$ cat config.mk
export PLATFORM = ihp-sg13g2
export DESIGN_NAME = elevator_ctrl_flat
export DESIGN_NICKNAME = d
export VERILOG_FILES = /design/src/rtl/elevator_ctrl_if.sv /design/src/rtl/elevator_ctrl.sv /design/src/flat_wrapper.sv
export SDC_FILE = /design/constraint.sdc
export NUM_CORES = 1
export LEC_CHECK = 0
export BUFFER_PORTS_ARGS = -buffer_cell sg13g2_buf_2
export CORE_MARGIN = 20
export CORE_UTILIZATION = 40
export CTS_CLUSTER_DIAMETER = 80
export DETAILED_ROUTE_END_ITERATION = 8
export HOLD_SLACK_MARGIN = 0.15
export PLACE_DENSITY = 0.69
export SYNTH_ARGS = -nofsm -noshare
export SYNTH_HDL_FRONTEND = slang
export SYNTH_SLANG_ARGS = --single-unit
$ cat constraint.sdc
create_clock -name clk -period 1.33 [get_ports clk]
set_clock_uncertainty 0.15 [all_clocks]
set_input_delay 0.1995 -clock clk [delete_from_list [all_inputs] [get_ports clk]]
set_output_delay 0.1995 -clock clk [all_outputs]
set_load 0.02 [all_outputs]
$ cat src/rtl/elevator_ctrl_if.sv
// rtl/elevator_ctrl_if.sv - call/status bundle between the elevator controller and its surroundings
//   req_i         : one-cycle floor-call pulses, one bit per floor
//   door_hold_i   : door-open hold button (level)
//   floor_o       : current car floor
//   moving_up_o   : car travelling up
//   moving_down_o : car travelling down
//   door_open_o   : door open
//   pending_o     : latched, unserved calls
//   master modport drives the calls, slave modport is the controller
interface elevator_ctrl_if #(
  parameter int FLOORS = 8
) ();
  localparam int FW = (FLOORS > 1) ? $clog2(FLOORS) : 1;

  logic [FLOORS-1:0] req_i;
  logic              door_hold_i;
  logic [FW-1:0]     floor_o;
  logic              moving_up_o;
  logic              moving_down_o;
  logic              door_open_o;
  logic [FLOORS-1:0] pending_o;

  modport master (
    output req_i, door_hold_i,
    input  floor_o, moving_up_o, moving_down_o, door_open_o, pending_o
  );

  modport slave (
    input  req_i, door_hold_i,
    output floor_o, moving_up_o, moving_down_o, door_open_o, pending_o
  );
endinterface

$ cat src/rtl/elevator_ctrl.sv
// rtl/elevator_ctrl.sv - SCAN-ordered car-motion and door controller
//   clk   : system clock, rising edge
//   rst_n : asynchronous active-low reset (released synchronously upstream)
//   bus   : elevator_ctrl_if.slave - calls in, car floor/motion/door/pending status out
module elevator_ctrl #(
  parameter int FLOORS     = 8,
  parameter bit SIMULATION = 1'b0,
  parameter int MOVE_TICKS = 10000,
  parameter int DOOR_TICKS = 10000
) (
  input  logic          clk,
  input  logic          rst_n,
  elevator_ctrl_if.slave bus
);
  localparam int FW   = (FLOORS > 1) ? $clog2(FLOORS) : 1;
  localparam int MT   = SIMULATION ? 4 : MOVE_TICKS;
  localparam int DT   = SIMULATION ? 3 : DOOR_TICKS;
  localparam int TMAX = (MT > DT) ? MT : DT;
  localparam int TW   = $clog2(TMAX);

  localparam logic [TW-1:0] MOVE_LAST = TW'(MT - 1);
  localparam logic [TW-1:0] DOOR_LAST = TW'(DT - 1);

  typedef enum logic [1:0] {
    IDLE      = 2'd0,
    MOVE_UP   = 2'd1,
    MOVE_DOWN = 2'd2,
    DOOR_OPEN = 2'd3
  } state_t;

  state_t            state_q, state_d;
  logic [FW-1:0]     floor_q, floor_d;
  logic [TW-1:0]     timer_q, timer_d;
  logic [FLOORS-1:0] pending_q, pending_d;
  logic              last_up_q, last_up_d;
  logic              moving_up_q, moving_up_d;
  logic              moving_down_q, moving_down_d;
  logic              door_open_q, door_open_d;

  logic [FLOORS-1:0] clr;
  logic [FLOORS-1:0] blk;
  logic [FW-1:0]     floor_up;
  logic [FW-1:0]     floor_dn;
  logic              up_calls;
  logic              dn_calls;

  function automatic logic any_above(input logic [FLOORS-1:0] p, input logic [FW-1:0] f);
    any_above = 1'b0;
    for (int i = 0; i < FLOORS; i++) begin
      if (i > int'(f) && p[i]) any_above = 1'b1;
    end
  endfunction

  function automatic logic any_below(input logic [FLOORS-1:0] p, input logic [FW-1:0] f);
    any_below = 1'b0;
    for (int i = 0; i < FLOORS; i++) begin
      if (i < int'(f) && p[i]) any_below = 1'b1;
    end
  endfunction

  always_comb begin
    state_d   = state_q;
    floor_d   = floor_q;
    timer_d   = timer_q;
    last_up_d = last_up_q;
    clr       = '0;
    blk       = '0;
    floor_up  = floor_q + FW'(1);
    floor_dn  = floor_q - FW'(1);
    up_calls  = any_above(pending_q, floor_q);
    dn_calls  = any_below(pending_q, floor_q);

    case (state_q)
      IDLE: begin
        timer_d = '0;
        if (pending_q[floor_q]) begin
          state_d      = DOOR_OPEN;
          clr[floor_q] = 1'b1;
        end else if (up_calls && (!dn_calls || last_up_q)) begin
          state_d = MOVE_UP;
        end else if (dn_calls) begin
          state_d = MOVE_DOWN;
        end
      end

      MOVE_UP: begin
        if (timer_q == MOVE_LAST) begin
          // Arrival: the stop/continue decision looks at the floor being entered.
          floor_d   = floor_up;
          last_up_d = 1'b1;
          timer_d   = '0;
          if (pending_q[floor_up]) begin
            state_d       = DOOR_OPEN;
            clr[floor_up] = 1'b1;
          end else if (!any_above(pending_q, floor_up)) begin
            state_d = IDLE;
          end
        end else begin
          timer_d = timer_q + TW'(1);
        end
      end

      MOVE_DOWN: begin
        if (timer_q == MOVE_LAST) begin
          floor_d   = floor_dn;
          last_up_d = 1'b0;
          timer_d   = '0;
          if (pending_q[floor_dn]) begin
            state_d       = DOOR_OPEN;
            clr[floor_dn] = 1'b1;
          end else if (!any_below(pending_q, floor_dn)) begin
            state_d = IDLE;
          end
        end else begin
          timer_d = timer_q + TW'(1);
        end
      end

      DOOR_OPEN: begin
        // A call for the floor the door is already open at only extends the dwell.
        blk[floor_q] = 1'b1;
        if (bus.door_hold_i || bus.req_i[floor_q]) begin
          timer_d = '0;
        end else if (timer_q == DOOR_LAST) begin
          state_d = IDLE;
          timer_d = '0;
        end else begin
          timer_d = timer_q + TW'(1);
        end
      end

      default: begin
        state_d = IDLE;
        timer_d = '0;
      end
    endcase

    // Service clear beats a same-cycle set only on the bit being served.
    pending_d     = (pending_q | (bus.req_i & ~blk)) & ~clr;
    moving_up_d   = (state_d == MOVE_UP);
    moving_down_d = (state_d == MOVE_DOWN);
    door_open_d   = (state_d == DOOR_OPEN);
  end

  always_ff @(posedge clk or negedge rst_n) begin
    if (!rst_n) begin
      state_q       <= IDLE;
      floor_q       <= '0;
      timer_q       <= '0;
      pending_q     <= '0;
      last_up_q     <= 1'b1;
      moving_up_q   <= 1'b0;
      moving_down_q <= 1'b0;
      door_open_q   <= 1'b0;
    end else begin
      state_q       <= state_d;
      floor_q       <= floor_d;
      timer_q       <= timer_d;
      pending_q     <= pending_d;
      last_up_q     <= last_up_d;
      moving_up_q   <= moving_up_d;
      moving_down_q <= moving_down_d;
      door_open_q   <= door_open_d;
    end
  end

  assign bus.floor_o       = floor_q;
  assign bus.moving_up_o   = moving_up_q;
  assign bus.moving_down_o = moving_down_q;
  assign bus.door_open_o   = door_open_q;
  assign bus.pending_o     = pending_q;
endmodule

$ cat src/flat_wrapper.sv
// flat-port wrapper written by rule: the top's interface ports become plain ports
module elevator_ctrl_flat 
#(
  parameter int FLOORS     = 8,
  parameter bit SIMULATION = 1'b0,
  parameter int MOVE_TICKS = 10000,
  parameter int DOOR_TICKS = 10000
)
  (clk, rst_n, bus_req_i, bus_door_hold_i, bus_floor_o, bus_moving_up_o, bus_moving_down_o, bus_door_open_o, bus_pending_o);
  elevator_ctrl_if #(.FLOORS(FLOORS)) bus_i ();
  input  logic clk;
  input  logic rst_n;
  input wire logic [$bits(bus_i.req_i)-1:0] bus_req_i;
  input wire logic [$bits(bus_i.door_hold_i)-1:0] bus_door_hold_i;
  output wire logic [$bits(bus_i.floor_o)-1:0] bus_floor_o;
  output wire logic [$bits(bus_i.moving_up_o)-1:0] bus_moving_up_o;
  output wire logic [$bits(bus_i.moving_down_o)-1:0] bus_moving_down_o;
  output wire logic [$bits(bus_i.door_open_o)-1:0] bus_door_open_o;
  output wire logic [$bits(bus_i.pending_o)-1:0] bus_pending_o;
  assign bus_i.req_i = bus_req_i;
  assign bus_i.door_hold_i = bus_door_hold_i;
  assign bus_floor_o = bus_i.floor_o;
  assign bus_moving_up_o = bus_i.moving_up_o;
  assign bus_moving_down_o = bus_i.moving_down_o;
  assign bus_door_open_o = bus_i.door_open_o;
  assign bus_pending_o = bus_i.pending_o;
  elevator_ctrl #(.FLOORS(FLOORS), .SIMULATION(SIMULATION), .MOVE_TICKS(MOVE_TICKS), .DOOR_TICKS(DOOR_TICKS)) u_core (.clk(clk), .rst_n(rst_n), .bus(bus_i));
endmodule
# Word level (Yosys, flattened, before mapping)
# Index checks and enable logic that the tools add are counted.
[totals]
register_bits = 31
input_bits = 11
out_inout_bits = 14
word_cells = 174
[classes]
addsub = 3
magnitude_cmp = 34
eq_ne = 9
muxes = 76
bitwise = 5
n_reduce_logical = 39
[op_table]
columns = ["op", "n"]
rows = [
  ["8-bit 2-to-1 mux", 6],
  ["1-bit 2-to-1 mux", 43],
  ["14-bit one-hot mux with 3 select lines", 1],
  ["1-bit logical AND", 32],
  ["14-bit 2-to-1 mux", 2],
  ["3-bit greater-than comparator, first input constant", 8],
  ["8-bit one-hot mux with 3 select lines", 1],
  ["2-bit 2-to-1 mux", 11],
  ["3-bit < comparator, first input constant", 6],
  ["8-bit bitwise AND", 2],
  ["8-bit inverter", 2],
  ["14-bit by 1-bit adder with 14-bit output, second input constant", 1],
  ["14-bit equality test, second input constant", 1],
  ["1-bit binary-select mux with 3-bit select", 4],
  ["2-bit by 3-bit greater-than comparator with 1-bit output, first input constant", 4],
  ["1-bit by 3-bit < comparator with 1-bit output, first input constant", 4],
  ["2-bit by 3-bit < comparator with 1-bit output, first input constant", 4],
  ["3-bit by 4-bit < comparator with 1-bit output, second input constant", 3],
  ["1-bit demux with 3-bit select", 3],
  ["3-bit by 1-bit >= comparator with 1-bit output, second input constant", 3],
  ["2-bit equality test, second input constant", 4],
  ["8-bit bitwise OR", 1],
  ["2-bit one-hot mux with 4 select lines", 1],
  ["1-bit by 3-bit greater-than comparator with 1-bit output, first input constant", 2],
  ["other kinds (13)", 17],
]

# Longest topological paths before layout
# Gate-level depths: netlist (run 1).
[depth]
depth_word = 18
mapped_depth = 9
ltp_nobuf = 6

# Least setup slack after synthesis (run 1)
# No wires, ideal clock.
[synth_timing]
path_type = "flip-flop to flip-flop"
start = "register u_core.floor_q[0] (netlist: u_core.bus.floor_o[0])"
end = "register u_core.moving_up_q (netlist: u_core.bus.moving_up_o)"
setup_ns = 0.141
arrival_time_ns = 1.211
required_ns = 1.039
setup_slack_ns = -0.172
path_stages_with_launch = 9
path_buffers = 2
cell_sequence = "dfrbpq_1 > buf_8 > nand3b_1 > and3_1 > a221oi_1 > or3_1 > buf_8 > nand3_1 > nor4_1"
[synth_via]
elab_chain_len = 18
[synth_rtl]
columns = ["item", "line", "rtl"]
rows = [
  ["start, declared", "elevator_ctrl.sv:32", "logic [FW-1:0] floor_q, floor_d;"],
  ["start signal, assigned", "elevator_ctrl.sv:157", "floor_q <= floor_d;"],
  ["3-bit by 1-bit subtractor with 3-bit output / 3-bit by 1-bit adder with 3-bit output (equally long branches)", "elevator_ctrl.sv:69, elevator_ctrl.sv:68", ""],
  ["1-bit by 3-bit < comparator with 1-bit output / 1-bit by 3-bit greater-than comparator with 1-bit output (equally long branches)", "elevator_ctrl.sv:57, elevator_ctrl.sv:50", ""],
  ["1-bit logical AND, on equally long branches", "elevator_ctrl.sv:57, elevator_ctrl.sv:50", ""],
  ["1-bit 2-to-1 mux, on equally long branches (7 in series)", "elevator_ctrl.sv:57, elevator_ctrl.sv:50", ""],
  ["1-bit 2-to-1 mux, on equally long branches", "elevator_ctrl.sv:108, elevator_ctrl.sv:92", ""],
  ["1-bit 2-to-1 mux, on equally long branches", "elevator_ctrl.sv:104, elevator_ctrl.sv:87", ""],
  ["1-bit 2-to-1 mux", "elevator_ctrl.sv:73", "case (state_q)"],
  ["2-bit 2-to-1 mux, on equally long branches", "elevator_ctrl.sv:111, elevator_ctrl.sv:95", ""],
  ["2-bit 2-to-1 mux, on equally long branches", "elevator_ctrl.sv:108, elevator_ctrl.sv:92", ""],
  ["2-bit 2-to-1 mux, on equally long branches", "elevator_ctrl.sv:104, elevator_ctrl.sv:87", ""],
  ["2-bit one-hot mux with 4 select lines *", "elevator_ctrl.sv:73", ""],
  ["2-bit by 1-bit equality test with 1-bit output *", "elevator_ctrl.sv:140", "moving_up_d = (state_d == MOVE_UP);"],
  ["via u_core.moving_up_d", "elevator_ctrl.sv:36", "logic moving_up_q, moving_up_d;"],
  ["end signal, assigned", "elevator_ctrl.sv:161", "moving_up_q <= moving_up_d;"],
  ["end, declared", "elevator_ctrl.sv:36", ""],
]
# The timed path passes the listed nets; every way through them passes the cells marked *. The select of a mux whose other input is x is not followed.
# A chain may end at the register's enable or synchronous reset.

# Final worst setup path (run 1)
[layout_timing]
start = "register u_core.floor_q[1] (netlist: u_core.bus.floor_o[1])"
end = "register u_core.moving_up_q (netlist: u_core.bus.moving_up_o)"
# Same word-level chain as after synthesis.

==> results of run 1 <==
[flip-flops by register name, summed over array words and instances (netlist names)]
name,count
u_core.bus.moving_up_o,1
u_core.last_up_q,1
u_core.bus.pending_o,8
u_core.state_q,2
u_core.timer_q,14
u_core.bus.moving_down_o,1
u_core.bus.floor_o,3
u_core.bus.door_open_o,1
[kinds of logic after synthesis]
family	Yosys count	share of synthesized area (%)
AO/OA/AOI/OAI	68	15.9
flip-flops	31	34.6
XOR/XNOR	17	5.62
buffers and inverters	33	8.80
AND/OR/NAND/NOR	142	29.2
multiplexers	11	5.95
[timing repair]
action,in CTS,in global routing
gates resized for setup,22,44
hold buffers,9,0
endpoints found under the setup margin,26,30
setup buffers,12,11
hold endpoints to repair,11,0
pin swaps,22,43
[Yosys cell counts (all sizes together), types with 5 or more instances]
cell | number | area share (%)
a21oi | 24 | 5.0
a221oi | 9 | 3.0
a22oi | 10 | 2.5
and2 | 6 | 1.2
buf | 20 | 7.2
dfrbpq | 31 | 35
inv | 13 | 1.6
mux2 | 8 | 3.3
nand2 | 20 | 3.4
nand2b | 12 | 2.5
nand3 | 13 | 2.7
nor2 | 38 | 6.4
nor2b | 10 | 2.1
nor3 | 19 | 4.1
nor4 | 5 | 1.5
o21ai | 21 | 4.3
xnor2 | 10 | 3.3
xor2 | 7 | 2.3
[power groups by stage]
stage	Clock, mW	Sequential [mW]	Combinational (mW)
floorplan	0	1.24	0.0201
global placement	0	1.24	0.0730
detailed placement	0	1.24	0.0747
CTS	0.555	1.23	0.0906
global route	0.599	1.23	0.116
finish	0.549	1.23	0.107
[through the flow]
step                      cell area [sq um]  setup TNS [ns]
after floorplan                        4460          -0.433
after global placement                 5410           -1.64
after detailed placement               5410           -2.37
after CTS                              5940           -2.24
after global routing                   6300           -5.85
final                                  6300           -3.91
[area by class of cell]
type	instances	area [sq um]	area share [%]
Clock buffer	15	174	2.77
Sequential cell	31	1530	24.4
Clock inverter	1	5.44	0.0865
Timing Repair Buffer	180	1850	29.3
Multi-Input combinational cell	238	2660	42.2
Inverter	13	76.2	1.21
[worst max-delay path by stage]
stage / from / to / depth (start not counted)
detailed placement: u_core.bus.floor_o[0] / u_core.bus.pending_o[4] / 8
CTS: u_core.bus.floor_o[0] / u_core.state_q[1] / 9
global route: u_core.bus.floor_o[1] / u_core.bus.moving_up_o / 7
finish: u_core.bus.floor_o[1] / u_core.bus.moving_up_o / 7
floorplan: u_core.bus.floor_o[0] / u_core.bus.moving_up_o / 8
global placement: u_core.bus.floor_o[2] / u_core.bus.moving_up_o / 7
[metal layers]
metal / vias up / track usage, %
Metal4: 0 / 0.198
Metal1: 1448 / -
Metal3: 150 / 11.9
Metal2: 1363 / 18.3
Metal5: - / 0
[worst max-delay path: cells and delay by family, from the launching register on]
family,cells,cell delay (ns)
compound gates,1,0.19
buf+inv,1,0.09
flops,1,0.21
simple gates,5,0.80
==> summary.md, run 1 <==
| Metric | Value |
|---|---|
| Outcome | finished, violations left |
| Failing checks | setup timing |
| CP peak stage delay | 0.21 ns |
| Total GRT Usage | 7.39% |
| Nets | 484 |
| Highest-count cells in the layout ignoring fill and taps | buf_1, buf_2, nor2_1, dfrbpq_1, o21ai_1 |
| CP cell instances | buf_8 -> or3_1 -> and3_1 -> a221oi_1 -> or3_1 -> nand3_1 -> nor4_2 |
| P&R area growth vs syn | 43.3% |
| Power consumption | 1.88 mW |
| Pins over their fanout limit | 0 |
| Final Setup Violations | 27 |
| Wire length per cell | 25.1 microns |
| Number of DRC markers in iteration 0 | 260 |
| Period utilization | 118% |
| PD cells | 299 nW/um^2 |
| Crit path capture type | flip-flop |
| Wl on Metal2 | 5.75 mm |
| Logic gate share of total power | 5.7% |
| Tmin final | 1.57 ns |
| PortBufs | 24 |
| Critical Path AT | 1.50 ns |
| Mean Syn Cell Area | 14.6 sq um |
| Required @ worst endpoint | 1.25 ns |
| Reg power frac | 65.1% |
| Finished Core Util | 59.0% |
| Reg2reg path depth | 7 |
| Reg-to-Reg Start | u_core.bus.floor_o[1] |
| GR Overflow Total | 0 |
| Cell count after synthesis | 302 |
| Clock latency on the worst-skew pair | 0.22 ns |
| Routed vias | 2,961 |
| Max-cap violation count | 0 |
| Pint | 1.58 mW |
| Final GP Congestion | 0.523 |
| DR DRC count | 0 |
| Final WS setup | -0.245 ns |
| Die H | 145 microns |
| Largest net degree at the start of global routing | 9 |
| Die width | 145 microns |
| Initial Util | 41.1% |
| H-tree depth | 3 |
| Yosys cell types | 37 |
| Uppermost routed layer | Metal4 |
| Min-delay src | u_core.last_up_q |
| DIE AREA | 21,000 sq um |
| Share of post-route cells with drive strength above 1 | 28.0% |
| Pleak | 325 nW |
| Routed Antenna Nets | 0 |
| CTS max path bufs | 2 |
| Slew @ Worst Pin | 0.241 ns |
| Power share of the clock group | 29.2% |
| CORE AREA | 10,700 sq um |
| Post-Syn Area | 4390 sq um |
| Post-Syn Nets | 313 |
| Slew Limit Fails | 0 |
| Sw Share | 16.0% |
| Max Freq | 635 MHz |
| Rows | 27 |
| Router iterations before antenna repair | 4 |
| Worst-path fanout max | 4 |
| Vias in the first global route | 2,847 |
| Main flop type after synthesis | dfrbpq_1 |
| Final cell count without fillers | 478 |
| Worst hold path class | flip-flop to flip-flop |
| Final Hold Slack | 0.186 ns |
| Worst slew margin | 90.4% |
| CTS tree | done |
| CTS Buf Count | 9 |
| Most common cell after layout, fill and taps aside | buf_1 |
| Fillcell total | 547 |
| Sequential share of the synthesized area | 34.6% |
| Worst path slowest cell | dfrbpq_2 |
| Hold Crit Depth | 2 |
| Vias/cell | 6.19 |
| Root Buffer | buf_4 |
| P_sw | 0.301 mW |
| DP Wirelength | 8.78 mm |
| Worst IR Drop VDD | 6.29 mV |
| FF-to-FF End | u_core.bus.moving_up_o |
| First-pass GRT wire length | 17.8 mm |
| Crit start category | flip-flop |
| Most used cell, CP | or3_1 |
| DR WL Metal4 | 1.08 mm |
| WL final | 12.0 mm |
| Placed cell count | 433 |
| Initial antenna violation count | 0 |
| N_diodes | 0 |
| Synth Warn # | 1 |
| Flops & latches, synth | 31 |
| Hold endpoint | u_core.last_up_q |
| Crit Path Category | flip-flop to flip-flop |
| Tapcells | 0 |
| Fin. Hold Viols | 0 |
| Clk sinks | 31 |
| WL Metal3 | 5.19 mm |
| Unrepaired setup endpoints after global routing | yes |
| Pre-CTS setup slack | -0.156 ns |
| Num ports | 25 |
| Clock transition at path regs | 0.04 ns |
| Setup slack, reg-to-reg | -0.24 ns |
Note: power is estimated with default switching activity, not from simulation.
==> run 2: changes to the inputs <==
--- a/config.mk
+++ b/config.mk
@@ -11,7 +11,7 @@
 export CTS_CLUSTER_DIAMETER = 80
 export DETAILED_ROUTE_END_ITERATION = 8
 export HOLD_SLACK_MARGIN = 0.15
-export PLACE_DENSITY = 0.69
+export PLACE_DENSITY = 0.62
 export SYNTH_ARGS = -nofsm -noshare
 export SYNTH_HDL_FRONTEND = slang
 export SYNTH_SLANG_ARGS = --single-unit
==> constraint.sdc (replaced) <==
create_clock -name clk -period 1.33 [get_ports clk]
set_clock_uncertainty 0.15 [all_clocks]
set_input_delay 0.1995 -clock clk [delete_from_list [all_inputs] [get_ports clk]]
set_output_delay 0.1995 -clock clk [all_outputs]
set_load 0.01 [all_outputs]
==> run 2 against run 1 <==
  * The run still ends with setup timing unresolved
  * Maximum frequency is 2.6% higher
  * Critical path depth is 2 higher
  * Via count hardly changed
  * Global-route usage is 0.36 points higher
  * Sequential cell count stayed put
  * Sequential power hardly changed
  * Register-to-register slack better by 0.04 ns
  * Routed wire length is 0.17% higher
  * Die area stayed put
  * Non-clock buffer count is 12 higher
  * Sequential share of layout area is 0.46 points lower
  * Highest routed layer unchanged
==> summary.md, run 2 (synthesis gave the netlist of run 1 again) <==
| Metric | Value |
|---|---|
| Largest net degree at the start of global routing | 9 (unchanged) |
| Tmin final | 1.53 ns (-0.0399 ns) |
| Initial antenna violation count | 0 (unchanged) |
| Unrepaired setup endpoints after global routing | yes |
| Crit Path Category | flip-flop to flip-flop |
| Cell family with most CP delay | simple AND/OR/NAND/NOR gates |
| Worst-path fanout max | 8 (+4) |
| Final Setup Violations | 27 (unchanged) |
| Finished Core Util | 60.0% (+1.1 points) |
| Slew Limit Fails | 0 (unchanged) |
| Most common cell after layout, fill and taps aside | buf_1 |
| Min-delay src | u_core.last_up_q |
| Clock transition at path regs | 0.04 ns (about the same) |
| Logic gate share of total power | 5.6% (about the same) |
| Highest-count cells in the layout ignoring fill and taps | buf_1, buf_2, nor2_1, dfrbpq_1, o21ai_1 |
| Slew @ Worst Pin | 0.261 ns (+0.0196 ns) |
| Power consumption | 1.90 mW (+0.66%) |
| Vias/cell | 6.04 (-2.4%) |
| Fin. Hold Viols | 0 (unchanged) |
| Num ports | 25 (unchanged) |
| Rows | 27 (unchanged) |
| CP peak stage delay | 0.24 ns (+0.03 ns) |
| Share of post-route cells with drive strength above 1 | 27.1% (-0.89 points) |
| Final WS setup | -0.205 ns (+0.0399 ns) |
| Tapcells | 0 (unchanged) |
| DR DRC count | 0 (unchanged) |
| Final Hold Slack | 0.199 ns (+0.0131 ns) |
| Pint | 1.58 mW (about the same) |
| Max-cap violation count | 0 (unchanged) |
| Die width | 145 microns (unchanged) |
| Nets | 496 (+2.5%) |
| Power share of the clock group | 29.7% (+0.5 points) |
| Final GP Congestion | 0.513 (-2.0%) |
| N_diodes | 0 (unchanged) |
| Worst slew margin | 89.6% (-0.78 points) |
| DIE AREA | 21,000 sq um (unchanged) |
| Reg2reg path depth | 9 (+2) |
| Routed Antenna Nets | 0 (unchanged) |
| Worst IR Drop VDD | 5.83 mV (-7.4%) |
| First-pass GRT wire length | 18.5 mm (+3.8%) |
| Register with the most flip-flops | u_core.timer_q |
| CP cell instances | buf_1 -> nand3b_1 -> and3_1 -> a221oi_1 -> buf_2 -> or3_2 -> buf_2 -> a21oi_2 -> a221oi_1 |
| Hold Crit Depth | 2 (unchanged) |
| Number of DRC markers in iteration 0 | 141 (-46%) |
| PortBufs | 24 (unchanged) |
| P&R area growth vs syn | 45.9% |
| DR WL Metal4 | 745 microns (-31%) |
| Critical Path AT | 1.48 ns (-0.02 ns) |
| Root Buffer | buf_4 |
| Final cell count without fillers | 490 (+2.5%) |
| WL Metal3 | 4.93 mm (-5.1%) |
| Placed cell count | 446 (+3.0%) |
| Outcome | finished, violations left |
| Reg-to-Reg Start | u_core.bus.floor_o[0] |
| Hold endpoint | u_core.last_up_q |
| Max Freq | 652 MHz (+2.6%) |
| Pleak | 308 nW (-5.2%) |
| Clk sinks | 31 (unchanged) |
| CORE AREA | 10,700 sq um (unchanged) |
| H-tree depth | 3 (unchanged) |
| Crit start category | flip-flop |
| Routed vias | 2,962 (+0.034%) |
| Initial Util | 41.1% (unchanged) |
| Die H | 145 microns (unchanged) |
| CTS tree | done |
| CTS max path bufs | 2 (unchanged) |
| GR Overflow Total | 0 (unchanged) |
| FF-to-FF End | u_core.bus.pending_o[5] |
| Failing checks | setup timing |
| Setup TNS | -3.88 ns (+0.0299 ns) |
| P_sw | 0.314 mW (+4.4%) |
| Period utilization | 115% (-3.0 points) |
| Crit path capture type | flip-flop |
| CTS Buf Count | 9 (unchanged) |
| Total GRT Usage | 7.75% (+0.36 points) |
| Reg power frac | 64.7% (-0.4 points) |
| Buf+Inv Stages, Crit Path | 3 (+2) |
| Worst hold path class | flip-flop to flip-flop |
| Router iterations before antenna repair | 4 (unchanged) |
| PD cells | 296 nW/um^2 (-1.1%) |
| Worst path slowest cell | dfrbpq_2 |
| Clock latency on the worst-skew pair | 0.24 ns (+0.02 ns) |
| Max reg flops | 14 (unchanged) |
| Wire length per cell | 24.6 microns (-2.3%) |
| Sw Share | 16.6% (+0.60 points) |
| Wl on Metal2 | 6.36 mm (+11%) |
| DP Wirelength | 9.10 mm (+3.6%) |
| WL final | 12.0 mm (+0.17%) |
| Required @ worst endpoint | 1.27 ns (+0.02 ns) |
| Vias in the first global route | 2,846 (-0.035%) |
| Setup slack, reg-to-reg | -0.20 ns (+0.04 ns) |
| Pins over their fanout limit | 0 (unchanged) |
==> run 2: cell types whose count changed in the layout (fill, tap and decap cells not counted), sizes merged <==
cell	change
buf	+12
==> run 2: per-layer routing <==
metal,share of wire [%],global-route usage (%)
Metal5,0,0
Metal4,6.2,0.241
Metal3,41,11.2
Metal2,53,20.8
==> run 2: tightest hold or removal path: stages (launching register included) <==
cell      delay [ns]
dfrbpq_1        0.21
o21ai_1         0.05
o21ai_1         0.05
==> run 2: through the flow <==
stage | setup WS [ns] | instance area, sq um
2_1_floorplan | -0.0380 | 4480
5_1_grt | -0.268 | 6410
4_1_cts | -0.172 | 6220
3_5_place_dp | -0.240 | 5510
6_report | -0.205 | 6410
3_3_place_gp | -0.228 | 5510
==> run 2: layout make-up <==
type | instances | area [sq um]
Fill cell | 597 | 4270
Timing Repair Buffer | 192 | 1930
Clock buffer | 15 | 174
Sequential cell | 31 | 1530
Clock inverter | 1 | 5.44
Inverter | 13 | 72.6
Multi-Input combinational cell | 238 | 2700
==> run 2: worst max-delay path by stage <==
stage | to | cells past startpoint | slack [ns] | start
floorplan | u_core.bus.moving_up_o | 8 | -0.04 | u_core.bus.floor_o[0]
global placement | u_core.bus.moving_up_o | 8 | -0.23 | u_core.bus.floor_o[1]
detailed placement | u_core.bus.moving_up_o | 8 | -0.24 | u_core.bus.floor_o[1]
CTS | u_core.bus.pending_o[5] | 8 | -0.17 | u_core.bus.floor_o[0]
global route | u_core.state_q[1] | 10 | -0.27 | u_core.bus.floor_o[1]
finish | u_core.bus.pending_o[5] | 9 | -0.20 | u_core.bus.floor_o[0]
==> run 2: what timing repair did <==
item | CTS | global route
gates resized for setup | 45 | 25
hold endpoints to repair | 9 | 0
setup buffers | 14 | 6
setup endpoints to repair | 27 | 30
hold buffers | 9 | 0
pin swaps | 25 | 17
==> run 2: power groups by stage <==
stage / sequential (mW) / clock [mW] / combinational [mW]
2_1_floorplan: 1.24 / 0 / 0.0210
3_3_place_gp: 1.24 / 0 / 0.0728
3_5_place_dp: 1.24 / 0 / 0.0734
4_1_cts: 1.23 / 0.572 / 0.101
5_1_grt: 1.22 / 0.630 / 0.115
6_report: 1.23 / 0.563 / 0.106
